==> src/rtl/alu_share_arbiter_pkg.sv <==
// Shared opcode encodings, arbiter FSM states and the legal-opcode check
// for the ALU sharing arbiter.
package alu_share_arbiter_pkg;

    localparam logic [3:0] ADD_ALU = 4'h0;
    localparam logic [3:0] SUB_ALU = 4'h1;
    localparam logic [3:0] AND_ALU = 4'h2;
    localparam logic [3:0] OR_ALU  = 4'h3;
    localparam logic [3:0] SLL_ALU = 4'h4;
    localparam logic [3:0] SRA_ALU = 4'h5;

    typedef enum logic [1:0] {
        ARB_IDLE = 2'd0,
        ARB_EXEC = 2'd1,
        ARB_RESP = 2'd2
    } arb_state_t;

    function automatic logic is_legal_op(input logic [3:0] op);
        return op inside {ADD_ALU, SUB_ALU, AND_ALU, OR_ALU, SLL_ALU, SRA_ALU};
    endfunction

endpackage

==> src/rtl/alu_share_arbiter_alu.sv <==
// Combinational ALU shared between the two requesters. Shifts use only
// b[4:0]; add/sub wrap with no carry out.
module alu_share_arbiter_alu
    import alu_share_arbiter_pkg::*;
#(
    parameter int DATA_W = 32
) (
    input  logic              rst_i,
    input  logic [3:0]        op_i,
    input  logic [DATA_W-1:0] a_i,
    input  logic [DATA_W-1:0] b_i,
    output logic [DATA_W-1:0] result_o
);

    always_comb begin
        result_o = '0;
        if (!rst_i) begin
            case (op_i)
                ADD_ALU: result_o = a_i + b_i;
                SUB_ALU: result_o = a_i - b_i;
                AND_ALU: result_o = a_i & b_i;
                OR_ALU:  result_o = a_i | b_i;
                SLL_ALU: result_o = a_i << b_i[4:0];
                SRA_ALU: result_o = $signed(a_i) >>> b_i[4:0];
                default: result_o = '0;
            endcase
        end
    end

endmodule

==> src/rtl/alu_share_arbiter.sv <==
// Arbitrates two requesters onto one ALU: grant, register operands,
// evaluate for one cycle, then hold the result until the owner takes it.
module alu_share_arbiter
    import alu_share_arbiter_pkg::*;
#(
    parameter int ARB_MODE = 0,
    parameter int DATA_W   = 32
) (
    input  logic              clk,
    input  logic              reset_n,
    input  logic              req0_valid,
    output logic              req0_ready,
    input  logic [3:0]        req0_op,
    input  logic [DATA_W-1:0] req0_a,
    input  logic [DATA_W-1:0] req0_b,
    output logic              rsp0_valid,
    input  logic              rsp0_ready,
    output logic [DATA_W-1:0] rsp0_data,
    output logic              rsp0_err,
    input  logic              req1_valid,
    output logic              req1_ready,
    input  logic [3:0]        req1_op,
    input  logic [DATA_W-1:0] req1_a,
    input  logic [DATA_W-1:0] req1_b,
    output logic              rsp1_valid,
    input  logic              rsp1_ready,
    output logic [DATA_W-1:0] rsp1_data,
    output logic              rsp1_err,
    output logic              busy,
    output arb_state_t        dbg_state_o
);

    arb_state_t        state_q, state_d;
    logic              owner_q, owner_d;
    logic              last_grant_q, last_grant_d;
    logic [3:0]        op_q, op_d;
    logic [DATA_W-1:0] a_q, a_d, b_q, b_d;
    logic [DATA_W-1:0] result_q, result_d;
    logic              err_q, err_d;
    logic              grant;
    logic              rsp_hs;
    logic [DATA_W-1:0] alu_result;

    // Valid/ready: a transfer happens on a rising edge where both valid and
    // ready are high. Request ready only follows its own valid in IDLE, and
    // response valid is held with stable data until the owner's ready.
    always_comb begin
        grant = 1'b0;
        if (ARB_MODE == 1)
            grant = !req0_valid;
        else if (req0_valid && req1_valid)
            grant = !last_grant_q;
        else
            grant = !req0_valid;
    end

    assign req0_ready = reset_n && (state_q == ARB_IDLE) && req0_valid && !grant;
    assign req1_ready = reset_n && (state_q == ARB_IDLE) && req1_valid &&  grant;
    assign rsp_hs     = owner_q ? rsp1_ready : rsp0_ready;

    alu_share_arbiter_alu #(.DATA_W(DATA_W)) u_alu (
        .rst_i    (1'b0),
        .op_i     (op_q),
        .a_i      (a_q),
        .b_i      (b_q),
        .result_o (alu_result)
    );

    always_comb begin
        state_d      = state_q;
        owner_d      = owner_q;
        last_grant_d = last_grant_q;
        op_d         = op_q;
        a_d          = a_q;
        b_d          = b_q;
        result_d     = result_q;
        err_d        = err_q;
        case (state_q)
            ARB_IDLE: begin
                if (req0_ready || req1_ready) begin
                    owner_d      = grant;
                    last_grant_d = grant;
                    op_d         = grant ? req1_op : req0_op;
                    a_d          = grant ? req1_a  : req0_a;
                    b_d          = grant ? req1_b  : req0_b;
                    state_d      = ARB_EXEC;
                end
            end
            ARB_EXEC: begin
                // Illegal opcodes never expose the ALU output.
                if (is_legal_op(op_q)) begin
                    result_d = alu_result;
                    err_d    = 1'b0;
                end else begin
                    result_d = '0;
                    err_d    = 1'b1;
                end
                state_d = ARB_RESP;
            end
            ARB_RESP: begin
                if (rsp_hs)
                    state_d = ARB_IDLE;
            end
            default: state_d = ARB_IDLE;
        endcase
    end

    always_ff @(posedge clk or negedge reset_n) begin
        if (!reset_n) begin
            state_q      <= ARB_IDLE;
            owner_q      <= 1'b0;
            last_grant_q <= 1'b1;
            op_q         <= '0;
            a_q          <= '0;
            b_q          <= '0;
            result_q     <= '0;
            err_q        <= 1'b0;
        end else begin
            state_q      <= state_d;
            owner_q      <= owner_d;
            last_grant_q <= last_grant_d;
            op_q         <= op_d;
            a_q          <= a_d;
            b_q          <= b_d;
            result_q     <= result_d;
            err_q        <= err_d;
        end
    end

    assign rsp0_valid  = (state_q == ARB_RESP) && !owner_q;
    assign rsp1_valid  = (state_q == ARB_RESP) &&  owner_q;
    assign rsp0_data   = rsp0_valid ? result_q : '0;
    assign rsp1_data   = rsp1_valid ? result_q : '0;
    assign rsp0_err    = rsp0_valid && err_q;
    assign rsp1_err    = rsp1_valid && err_q;
    assign busy        = (state_q != ARB_IDLE);
    assign dbg_state_o = state_q;

endmodule

==> config.mk <==
export PLATFORM = asap7
export DESIGN_NAME = alu_share_arbiter
export DESIGN_NICKNAME = d
export VERILOG_FILES = /design/src/rtl/alu_share_arbiter_pkg.sv /design/src/rtl/alu_share_arbiter_alu.sv /design/src/rtl/alu_share_arbiter.sv
export SDC_FILE = /design/constraint.sdc
export NUM_CORES = 1
export LEC_CHECK = 0
export ABC_AREA = 1
export BUFFER_PORTS_ARGS = -buffer_cell BUFx2_ASAP7_75t_R
export CORE_ASPECT_RATIO = 0.8
export CORE_MARGIN = 2
export CORE_UTILIZATION = 33
export CORNER = BC
export DETAILED_ROUTE_END_ITERATION = 7
export GPL_TIMING_DRIVEN = 0
export PLACE_DENSITY_LB_ADDON = 0.12
export SLEW_MARGIN = 5
export SYNTH_ARGS = -nofsm -noshare
export SYNTH_HDL_FRONTEND = slang
export SYNTH_HIERARCHICAL = 1
export SYNTH_MINIMUM_KEEP_SIZE = 0
export SYNTH_SLANG_ARGS = --single-unit
==> constraint.sdc <==
# times in ps, capacitances in fF
create_clock -name clk -period 470 [get_ports clk]
set_clock_uncertainty 5 [all_clocks]
set_input_delay 141 -clock clk [delete_from_list [all_inputs] [get_ports clk]]
set_output_delay 141 -clock clk [all_outputs]
set_load 10 [all_outputs]
### Yosys cells after proc, flatten, opt, wreduce, memory -nomap -nowiden

Cells that the tools add are included.

* register bits: 105
* input bits: 142
* bits in read-only memories: 0
* logic and storage cells: 57
* bits in writable memories: 0
* bits in latches: 0
* memories: 0
* output and inout bits: 73

* div/mod/pow operators: 0
* bitwise operators: 2
* reductions and logical operators: 21
* shift-type cells: 2
* $lt $le $gt $ge: 0
* muxes and demuxes: 13
* $mul: 0
* eq/ne operators: 9
* $add $sub $neg: 2

Operators by type and width (number)
* one-hot mux 32 bit (6 select lines): 1
* 2-to-1 mux 32 bit: 5
* adder 32 bit: 1
* bitwise AND 32 bit: 1
* OR 32 bit: 1
* << shifter 32 x 5 -> 32 bit: 1
* >>> shifter 32 x 5 -> 32 bit: 1
* subtractor 32 bit: 1
* logical AND 1 bit: 10
* equality test 4 x 2 -> 1 bit (second input constant): 2
* equality test 4 x 3 -> 1 bit (second input constant): 2
* one-hot mux 2 bit (3 select lines): 1
* nonzero test 6 bit: 1
* equality test 4 x 1 -> 1 bit (second input constant): 1
* logical NOT 1 bit: 4
* logical NOT 4 bit: 1
* 2-to-1 mux 2 bit: 2
* 2-to-1 mux 4 bit: 1
* AND reduction 2 bit: 2
* 2-to-1 mux 1 bit: 3
* equality test 2 x 1 -> 1 bit (second input constant): 1
* equality test 2 bit (second input constant): 1
* logical NOT 2 bit: 1
* != test 2 x 1 -> 1 bit (second input constant): 1
* other kinds (3): 3

### Depth between registers and ports, before layout

Gate-level depths: netlist of run 1.

* word-level depth: 7
* mapped depth: 23
* gate-level depth less buffers: 22

### Cells and area by module

Netlist of run 1, hierarchy kept.

By module, submodules not included
* alu_share_arbiter_alu: cells each 1609, times used 1, area each 154.519 µm², sequential area each 0.000 µm²
* alu_share_arbiter: cells each 841, times used 1, area each 106.347 µm², sequential area each 39.803 µm²

### Worst setup path before layout of run 1

OpenSTA, ideal clock, no wires.

* path kind: register to register
* from: register b_q[1]
* to: register result_q[31]
* data required time: 449.0 ps
* slack: 92.0 ps
* buffers on the path: 0
* period minus slack after synthesis: 378.0 ps
* arrival: 357.0 ps
* setup time: 16.0 ps
* stages on the path, launching flop included: 20
* cell sequence: DFFASRHQNx1 > INVx1 > NOR2x2 > NAND2x2 > NOR2x2 > NAND2x2 > OAI21x1 > NOR2x2 > OAI21x1 > NAND2x2 > NOR2x1 > NAND2x2 > NOR2x2 > NAND3x1 > NOR2x1 > NOR3x1 > OAI21x1 > AOI21x1 > INVx1 > OAI22x1

* word-level cells in the longest chain between the ends: 3
* elaborated cells between the ends (all ways): 6
* those cells by class: add/sub: 2; shift: 2; mux: 2

Ends and longest elaborated chain
* from (decl): line alu_share_arbiter.sv:37 `logic [DATA_W-1:0] a_q, a_d, b_q, b_d;`
* from (signal assigned): line alu_share_arbiter.sv:115 `b_q <= '0;`
* from (signal assigned): line alu_share_arbiter.sv:124 `b_q <= b_d;`
* subtractor 32 bit, or another cell as far along: line alu_share_arbiter_alu.sv:20 `SUB_ALU: result_o = a_i - b_i;`
* one-hot mux 32 bit (6 select lines) *: line alu_share_arbiter_alu.sv:18 `case (op_i)`
* net alu_result[31]: line alu_share_arbiter.sv:42 `logic [DATA_W-1:0] alu_result;`
* 2-to-1 mux 32 bit *: line alu_share_arbiter.sv:91 `if (is_legal_op(op_q)) begin`
* to (signal assigned): line alu_share_arbiter.sv:125 `result_q <= result_d;`
* to (decl): line alu_share_arbiter.sv:38 `logic [DATA_W-1:0] result_q, result_d;`

The timed path passes the listed nets; every way through them passes the cells marked *.
A chain may end at the register's enable or synchronous reset.

### Worst setup path in the final report of run 1

* from: input port reset_n
* to: output port req1_ready

* word-level cells in the longest chain between the ends: 3

Ends and longest elaborated chain
* from (decl): line alu_share_arbiter.sv:10 `input logic reset_n,`
* logical AND 1 bit (3 in series): line alu_share_arbiter.sv:58 `assign req1_ready = reset_n && (state_q == ARB_IDLE) && req1_valid && grant;`
* to (decl): line alu_share_arbiter.sv:21 `output logic req1_ready,`

Every way passes these cells.

==> metrics.txt, run 1 <==
Synth Area per Inst=roughly 0.11 um2; fmax=2.22 GHz; Fill cells=4180; Final Util=37.5%; # Max-Cap Violations=0; Num CTS Buffers=9; Peak supply drop=around 4.9 mV; Cell Chain, Critical Path=BUFx3 > NAND3x1 > INVx1 > NAND2x1 > NOR2x1 > BUFx2; Rows=92; CP Launch Type=input pin; gr usage total=between 10% and 20%; total number of vias=between 20k and 25k; max_slew headroom=70.4%; synthesized area=261 um2; largest net degree at the start of global routing=52; Clock Tree Buf Depth=2; Slew Viols, Final=0; RSZ-0062 raised after global routing=no; vias per cell=7.50; Cells after Synth=~2.5k; CTS Root Cell=BUFx8; Clock Pin Slew Worst Setup and Hold Paths=approximately 17 ps; fraction of layout cells with a size suffix above 1=between 20% and 30%; drt pass-1 iters=4; first-pass GRT wire length=~13000 um; Worst Tran Pin Value=between 90 and 100 ps; Pleak=170 nW; die area=0.00103 mm2; CP max stage cell=NAND3x1; CP max FO=22; routed length per instance=2.99 um; setup TNS=0 ps; vias in the first global route=19.7k; die height=29.1 um; number of I/O pins=215; Top delay family on crit path=simple AND/OR/NAND/NOR gates; final setup fails=0; Finished Cell Area=292 um2; CP endpoint kind=primary output; area grow syn2layout=12.1%; Yosys reg bits=approximately 110; Antenna Nets Post-Route=0; antenna cell count=0; Iteration-0 DRC Markers=~370; CTS hold repair buffers=0; Core Region=about 780 um2; RD Place Congestion=0.657; setup slack at placement=23.0 ps; clock latency on the worst-skew pair=between 40 and 50 ps; Crit path arrival time=305 ps; Hold Crit Class=flip-flop to flip-flop; synth warn=33; fin worst setup slack=18.8 ps; sequential share of the synthesized area=15.3%; Multi-input gate area=193 um2; CP max stage delay=~48 ps; CP required=around 320 ps; Post-DP HPWL=7780 um; Die Span X=roughly 35 um; fin nets=2927; PwrDens=24100 mW/mm2; H-Tree Level Count=3; Final Hold Vio Count=0; CTS tree=built; total gr overflow=0; status=completed; Buffers on Ports=212; minimum clock period=451 ps; Cell Area, Placed=288 um2; routed wire length=approximately 9000 um; register area=about 40 um2; Remaining DRCs=0; worst setup path category=input pin to primary output; CTS sink cnt=105; CP Buf/Inv Count=3; final critical-path share of the clock period=a little over nine tenths; post-synth cell types=36; Initial Util=roughly a third
cells in the final DEF (no fill, tap or decap), drive strengths merged, types with 2 or more instances in the layout:
cell,synthesis,layout
NAND2,478,478
AO21,188,188
DFFASRHQN,105,105
CKINVDC,0,5
NOR2,227,227
BUF,180,408
OR4,2,2
AND4,6,6
AO221,6,6
AO22,9,9
OR2,6,6
AOI221,12,12
XNOR2,2,2
AOI21,195,195
INV,328,330
OA211,12,12
NAND3,107,107
OA22,3,3
AND2,111,111
AND3,80,80
MAJ,29,29
AO32,9,9
TIEHI,1,105
XOR2,21,21
OA21,55,55
OAI22,35,35
OAI21,214,214
AOI22,10,10
NOR3,16,16
synthesized netlist by cell type (all sizes together):
cell type	instances	area, um2
AOI21	195	22.7
AO21	188	16.4
XNOR2	2	0.321
OA21	55	5.61
OA22	3	0.437
OAI21	214	25.0
TIEHI	1	0.0437
INV	328	14.5
OAI22	35	5.10
OR4	2	0.204
FA	1	0.204
AO22	9	1.18
DFFASRHQN	105	39.8
OR2	6	0.525
AOI221	12	2.45
AO32	9	1.05
BUF	180	13.4
NOR3	16	2.57
AND4	6	0.612
NOR2	227	21.0
MAJ	29	3.81
OA211	12	1.40
AOI211	1	0.175
AOI22	10	1.46
AND3	80	7.00
AND2	111	9.71
TIELO	1	0.0437
NAND2	478	42.7
NAND3	107	17.2
AO221	6	0.875
XOR2	21	3.37
registers in the layout, summed over array words and instances, names as in the netlist:
register	cells
result_q	32
a_q	32
b_q	32
dbg_state_o	2
last_grant_q	1
owner_q	1
op_q	4
err_q	1
report_power, final:
part / total [mW] / internal, mW / switching [mW]
sequential: 0.612 / 0.542 / 0.0704
combinational: 6.17 / 2.07 / 4.10
clock: 0.262 / 0.106 / 0.156
worst paths after layout:
check | end | cells past startpoint | from | slack (ps)
worst min register to register | result_q[16] | 1 | result_q[16] | 34
worst max-delay path | req1_ready | 6 | reset_n | 19
worst min-delay path | result_q[16] | 1 | result_q[16] | 34
min in group asynchronous | result_q[11] | 1 | reset_n | 93
worst max register to register | result_q[30] | 21 | op_q[0] | 23
max in group asynchronous | last_grant_q | 3 | reset_n | 256
repair_timing:
| action | 4_1_cts | 5_1_grt |
|---|---|---|
| gates resized for setup | 0 | 2 |
| setup endpoints to repair | 0 | 2 |
| setup buffers | 0 | 5 |
stage by stage:
step / power [mW] / hold slack [ps] / cells
after floorplan: 5.75 / 32.9 / 2554
after global placement: 6.69 / 34.4 / 2997
after detailed placement: 6.71 / 34.4 / 2999
after CTS: 6.97 / 34.6 / 3015
after global routing: 7.28 / 35.0 / 3020
final: 7.05 / 34.4 / 3020
cells by family after synthesis:
family	synth area share [%]
AND/OR/NAND/NOR	38.9
other	0.0335
flip-flops	15.3
adder cells (fa/ha/maj)	1.54
AO/OA/AOI/OAI	32.2
XOR/XNOR	1.41
buffers and inverters	10.7
per-layer routing:
layer	share of wire (%)	up-vias	track usage, %	routed length (um)
M1	-	8524	-	-
M4	12	131	4.39	1080
M7	0.011	-	0	1
M3	42	1409	17.8	3820
M2	43	12588	25.8	3910
M6	0	2	0	0
M5	2.3	4	1.60	205
layout make-up:
class                   count  area share, %
plain buffers             180           4.60
inverters                 328           4.96
tie cells                 106           1.59
clock inverters             7          0.648
well taps                 231           2.30
flip-flops and latches    105           13.6
clock buffers               9          0.539
multi-input cells        1835           66.1
repair buffers            219           5.68
Power figures use the tool's default switching activity.
==> run 2: changes to the inputs <==
==> constraint.sdc (replaced) <==
# times in ps, capacitances in fF
create_clock -name clk -period 440 [get_ports clk]
set_clock_uncertainty 5 [all_clocks]
set_input_delay 132 -clock clk [delete_from_list [all_inputs] [get_ports clk]]
set_output_delay 132 -clock clk [all_outputs]
set_load 10 [all_outputs]
==> run 2 against run 1 <==
Net effect:
- setup slack got worse by 11 ps
- critical path depth unchanged
- cell count about the same
- first-iteration DRC count increased by 15%
- power is 7.3% higher
- combinational power grew 7.5%
- largest cell class unchanged
- highest routed layer unchanged
==> metrics.txt, run 2 (same netlist as run 1, synthesis figures left out) <==
vias in the first global route=19.7k (about the same); final critical-path share of the clock period=98.2%; CP endpoint kind=primary output (unchanged); Crit path arrival time=295 ps (was 305 ps); H-Tree Level Count=3 (unchanged); fin nets=2930 (was 2927); CTS tree=built (unchanged); gr usage total=10.1% (about the same); Buffers on Ports=212 (unchanged); Worst Tran Pin Value=92.1 ps (was 94.7 ps); Iteration-0 DRC Markers=421 (was 367); Peak supply drop=5.23 mV (was 4.88 mV); CP Launch Type=input pin (unchanged); CP max stage cell=NAND3x1 (unchanged); WP depth=6 (unchanged); Pleak=171 nW (was 170 nW); worst setup path category=input pin to primary output (unchanged); area grow syn2layout=12.4% (was 12.1%); Rows=92 (unchanged); fin worst setup slack=8.06 ps (was 18.8 ps); largest net degree at the start of global routing=52 (unchanged); die height=29.1 um (unchanged); reg-to-reg critical path endpoint=result_q[30] (unchanged); minimum clock period=432 ps; vias per cell=7.48 (was 7.50); max_slew headroom=71.2% (was 70.4%); CP Buf/Inv Count=3 (unchanged); Worst Setup EP=req1_ready (unchanged); routed wire length=9020 um (about the same); M3 wire len=3820 um (about the same); Initial Util=33.5% (unchanged); biggest regs=a_q: 32 flops, b_q: 32 flops, result_q: 32 flops (unchanged); fmax=about 2.3 GHz; CTS sink cnt=105 (unchanged); most frequent cells in the layout=458 x NAND2x1, 372 x BUFx2, 315 x INVx1, 214 x OAI21x1, 206 x NOR2x1 (was 463 x NAND2x1, 372 x BUFx2, 317 x INVx1, 214 x OAI21x1, 207 x NOR2x1); Final Hold Vio Count=0 (unchanged); launch point of the worst path=reset_n (unchanged); Power Total=7.56 mW (was 7.05 mW); die area=0.00103 mm2 (unchanged); CTS Root Cell=BUFx8 (unchanged); number of I/O pins=215 (unchanged); Clock Tree Buf Depth=2 (unchanged); total gr overflow=0 (unchanged); Remaining DRCs=0 (unchanged); status=completed (unchanged); Die Span X=35.4 um (unchanged); Antenna Nets Post-Route=0 (unchanged); PwrDens=25800 mW/mm2 (was 24100 mW/mm2); first-pass GRT wire length=12800 um (about the same); routed length per instance=2.98 um (was 2.99 um); M4 routed WL=1070 um (was 1080 um); clock latency on the worst-skew pair=50 ps (about the same); worst reg-to-reg setup slack=13 ps (was 23 ps); Hold Crit Class=flip-flop to flip-flop (unchanged); antenna cell count=0 (unchanged); Slew Viols, Final=0 (unchanged); DRT M2 WL=3910 um (about the same); Top delay family on crit path=simple AND/OR/NAND/NOR gates (unchanged); most common cell after layout, fill and taps aside=NAND2x1 (unchanged); CP required=303 ps (was 324 ps); Core Region=779 um2 (unchanged); drt pass-1 iters=4 (unchanged); Clock Pin Slew Worst Setup and Hold Paths=17 ps (about the same); # Max-Cap Violations=0 (unchanged); Num CTS Buffers=9 (unchanged); worst hold stages=1 (unchanged); Fill cells=4182 (was 4180); CP max FO=22 (unchanged); CP max stage delay=47 ps (was 48 ps); Post-DP HPWL=7780 um (unchanged); RSZ-0062 raised after global routing=no (unchanged); fraction of layout cells with a size suffix above 1=25.5% (was 25.1%); Cell Chain, Critical Path=BUFx3 > NAND3x1 > INVx1 > NAND2x1 > NOR2x1 > BUFx2 (unchanged); R2R cell count=20 (was 21); RD Place Congestion=0.657 (unchanged); final setup fails=0 (unchanged); FF-to-FF Start=op_q[0] (unchanged); setup slack at placement=-4.42 ps (was 23.0 ps); total number of vias=22.6k (was 22.7k)
## run 2: changes by cell type in the layout (fill, tap and decap cells not counted), sizes merged
| cell | change |
|---|---|
| BUF | +3 |
## run 2: what timing repair did
action | CTS | global route
resized for setup | 3 | 11
pin swaps | 1 | 4
setup buffers | 3 | 5
endpoints found under the setup margin | 7 | 9
hold endpoints to repair | 0 | 0
hold buffers | 0 | 0
## run 2: how the worst min path moves through the flow
stage	to	startpoint	slack, ps
after global routing	result_q[18]	result_q[18]	35
after floorplan	result_q[5]	result_q[5]	33
after global placement	result_q[26]	result_q[26]	34
after detailed placement	result_q[18]	result_q[18]	34
after CTS	result_q[18]	result_q[18]	35
final	result_q[16]	result_q[16]	34
## run 2: final cells by class
cell class | count | area [um2] | area share [%]
repair buffers | 222 | 16.9 | 5.77
clock inverters | 7 | 1.90 | 0.647
plain buffers | 180 | 13.6 | 4.63
clock buffers | 9 | 1.57 | 0.537
tie cells | 106 | 4.64 | 1.58
well taps | 231 | 6.74 | 2.30
flip-flops and latches | 105 | 39.8 | 13.6
inverters | 328 | 14.5 | 4.96
multi-input cells | 1835 | 193 | 66.0
## run 2: power breakdown
| part | internal (mW) | switching [mW] | total [mW] |
|---|---|---|---|
| sequential | 0.579 | 0.0761 | 0.655 |
| clock | 0.113 | 0.167 | 0.280 |
| combinational | 2.23 | 4.40 | 6.63 |
## run 2: per-layer routing
metal / global-route usage, % / part of all wire (%) / vias to the layer above
M7: 0 / 0.011 / -
M4: 4.40 / 12 / 142
M2: 25.8 / 43 / 12562
M3: 17.8 / 42 / 1381
M1: - / - / 8530
M5: 1.62 / 2.3 / 6
M6: 0 / 0.033 / 2
## run 2: metrics by stage
| stage | util, % | instance area (um2) | TNS, ps | cells | hold slack [ps] |
|---|---|---|---|---|---|
| 2_1_floorplan | - | 265 | 0 | 2554 | 32.9 |
| 3_3_place_gp | 36.9 | 288 | -2795 | 2997 | 34.4 |
| 3_5_place_dp | 37.0 | 288 | -8.54 | 2999 | 34.4 |
| 4_1_cts | 37.5 | 292 | 0 | 3018 | 34.6 |
| 5_1_grt | 37.6 | 293 | 0 | 3023 | 35.0 |
| 6_report | 37.6 | 293 | 0 | 3023 | 34.4 |
==> run 3: changes to the inputs <==
--- a/config.mk
+++ b/config.mk
@@ -13,7 +13,6 @@
 export CORNER = BC
 export DETAILED_ROUTE_END_ITERATION = 7
 export GPL_TIMING_DRIVEN = 0
-export PLACE_DENSITY_LB_ADDON = 0.12
 export SLEW_MARGIN = 5
 export SYNTH_ARGS = -nofsm -noshare
 export SYNTH_HDL_FRONTEND = slang
==> run 3 against run 2 <==
Net effect:
- register-to-register slack barely moved
- count of clock-buffer cells in the layout unchanged
- critical endpoint is now result_q[22]
- largest cell class unchanged
- routed wire length decreased by 6.2%
- first-iteration DRC count grew 3.6%
- design area barely moved
- highest routed layer is now M6
- critical path type is now flip-flop to flip-flop
- clock power is 7% lower
- flip-flop and latch count stayed put
- maximum frequency increased by 1.1%
==> metrics.txt, run 3 (same netlist as run 1, synthesis figures left out) <==
fin nets=2938 (was 2930); Core Region=779 um2 (unchanged); max_slew headroom=69.8% (was 71.2%); die height=29.1 um (unchanged); CP required=467 ps (was 303 ps); die area=0.00103 mm2 (unchanged); worst setup path category=flip-flop to flip-flop (was input pin to primary output); area grow syn2layout=12.5% (was 12.4%); drt pass-1 iters=4 (unchanged); Buffers on Ports=212 (unchanged); Int Pwr=2.92 mW (about the same); Cell Chain, Critical Path=INVx1 > INVx2 > NOR2x2 > NAND2x1 > BUFx4f > BUFx4f > NAND2x1 > OAI21x1 > FAx1 > OAI21x1 > AOI21x1 > AOI21x1 > OAI21x1 > AOI21x1 > INVx2 > NAND2x1 > AOI21x1 > OAI21x1 > AOI21x1 > INVx1 > OAI22x1 (was BUFx3 > NAND3x1 > INVx1 > NAND2x1 > NOR2x1 > BUFx2); biggest regs=a_q: 32 flops, b_q: 32 flops, result_q: 32 flops (unchanged); Antenna Nets Post-Route=0 (unchanged); CP max FO=10 (was 22); Iteration-0 DRC Markers=436 (was 421); Clock Pin Slew Worst Setup and Hold Paths=18 ps (was 17 ps); Num CTS Buffers=9 (unchanged); routed length per instance=2.79 um (was 2.98 um); status=completed (unchanged); most used cell, CP=AOI21x1; Worst Tran Pin Value=96.7 ps (was 92.1 ps); most frequent cells in the layout=462 x NAND2x1, 370 x BUFx2, 315 x INVx1, 214 x OAI21x1, 206 x NOR2x1 (was 458 x NAND2x1, 372 x BUFx2, 315 x INVx1, 214 x OAI21x1, 206 x NOR2x1); CP max stage delay=40 ps (was 47 ps); sw power=4.57 mW (was 4.64 mW); CP endpoint kind=flip-flop (was primary output); Power Total=7.49 mW (was 7.56 mW); Clock Power Share=3.5% (was 3.7%); H-Tree Level Count=3 (unchanged); launch point of the worst path=op_q[0] (was reset_n); non-filler cells, final=3030 (was 3023); final setup fails=0 (unchanged); total gr overflow=0 (unchanged); fraction of layout cells with a size suffix above 1=25.5% (about the same); CP Launch Type=flip-flop (was input pin); Post-DP HPWL=7270 um (was 7780 um); minimum clock period=427 ps (was 432 ps); Clock Tree Buf Depth=2 (unchanged); FF-to-FF Start=op_q[0] (unchanged); CTS tree=built (unchanged); RD Place Congestion=0.659 (was 0.657); Top delay family on crit path=compound AO/OA/AOI/OAI gates (was simple AND/OR/NAND/NOR gates); antenna cell count=0 (unchanged); Pleak=171 nW (about the same); CTS sink cnt=105 (unchanged); Hold Crit Class=flip-flop to flip-flop (unchanged); CP max stage cell=DFFASRHQNx1 (was NAND3x1); Hold Crit Start=result_q[16] (unchanged); Final Hold Vio Count=0 (unchanged); gr usage total=9.46% (was 10.1%); Fill cells=4147 (was 4182); vias in the first global route=19.0k (was 19.7k); CP Buf/Inv Count=6 (was 3); Peak supply drop=5.90 mV (was 5.23 mV); Die Span X=35.4 um (unchanged); largest net degree at the start of global routing=58 (was 52); CTS Root Cell=BUFx8 (unchanged); Net Sw Frac=61.0% (was 61.4%); most common cell after layout, fill and taps aside=NAND2x1 (unchanged); fmax=2.34 GHz (was 2.32 GHz); dpl cells=2999 (unchanged); PwrDens=25500 mW/mm2 (was 25800 mW/mm2); vias per cell=7.47 (was 7.48); Rows=92 (unchanged); Initial Util=33.5% (unchanged); Remaining DRCs=0 (unchanged); first-pass GRT wire length=12000 um (was 12800 um); Crit path arrival time=454 ps (was 295 ps); final critical-path share of the clock period=97.1% (was 98.2%); number of I/O pins=215 (unchanged); routed wire length=8460 um (was 9020 um); Sequential Power Share=8.8% (was 8.7%); # Max-Cap Violations=0 (unchanged); CTS hold repair buffers=0 (unchanged); Slew Viols, Final=0 (unchanged); total number of vias=22.6k (about the same); combinational power share=87.7% (was 87.6%); clock latency on the worst-skew pair=49 ps (was 50 ps)
==> run 3: cell type report <==
cell class	count	area [um2]	share of cell area [%]
inverter	328	14.5	4.95
tie	106	4.64	1.58
clock inverter	6	1.50	0.512
timing repair buffer	230	17.8	6.06
multi-input combinational	1835	193	65.9
buffer	180	13.5	4.61
tap	231	6.74	2.30
clock buffer	9	1.57	0.537
sequential	105	39.8	13.6
==> run 3: final timing paths <==
kind                                end  slack, ps  depth (start not counted)
min reg2reg                result_q[16]         35                          1
max in group asynchronous  last_grant_q        272                          2
min                        result_q[16]         35                          1
max                        result_q[22]         13                         21
min in group asynchronous       b_q[24]         75                          1
max reg2reg                result_q[22]         13                         21
==> run 3: what timing repair did <==
action / CTS / global route
gates resized for setup: 10 / 5
setup buffers: 4 / 11
pin swaps: 2 / 5
gates cloned: 0 / 1
endpoints found under the setup margin: 2 / 18
==> run 3: power groups by stage <==
stage / clock network, mW / logic, mW / registers, mW
after global routing: 0.276 / 6.78 / 0.665
after global placement: 0 / 6.40 / 0.667
after detailed placement: 0 / 6.42 / 0.667
final: 0.261 / 6.57 / 0.657
after floorplan: 0 / 5.48 / 0.656
after CTS: 0.264 / 6.44 / 0.658
==> run 3: metrics by stage <==
stage          setup TNS [ps]  util (%)  setup WS (ps)  hold WS, ps  cell area (um2)
6_report                    0      37.6           12.7         34.6              293
5_1_grt                -0.674      37.6         -0.674         35.5              293
4_1_cts                     0      37.5           2.12         34.5              292
3_5_place_dp            -87.4      37.0          -50.3         34.0              288
3_3_place_gp            -6036      36.9           -194         34.2              288
2_1_floorplan               0         -           62.0         32.9              265
==> run 3: per-layer routing <==
layer | GRT usage, % | up-vias | share of wire, % | routed length, um
M7 | 0 | - | 0 | 0
M4 | 6.35 | 134 | 18 | 1510
M3 | 15.4 | 1614 | 40 | 3380
M5 | 1.11 | 8 | 1.6 | 133
M2 | 23.9 | 12347 | 41 | 3440
M1 | - | 8544 | - | -
M6 | 0 | 0 | 0.035 | 3
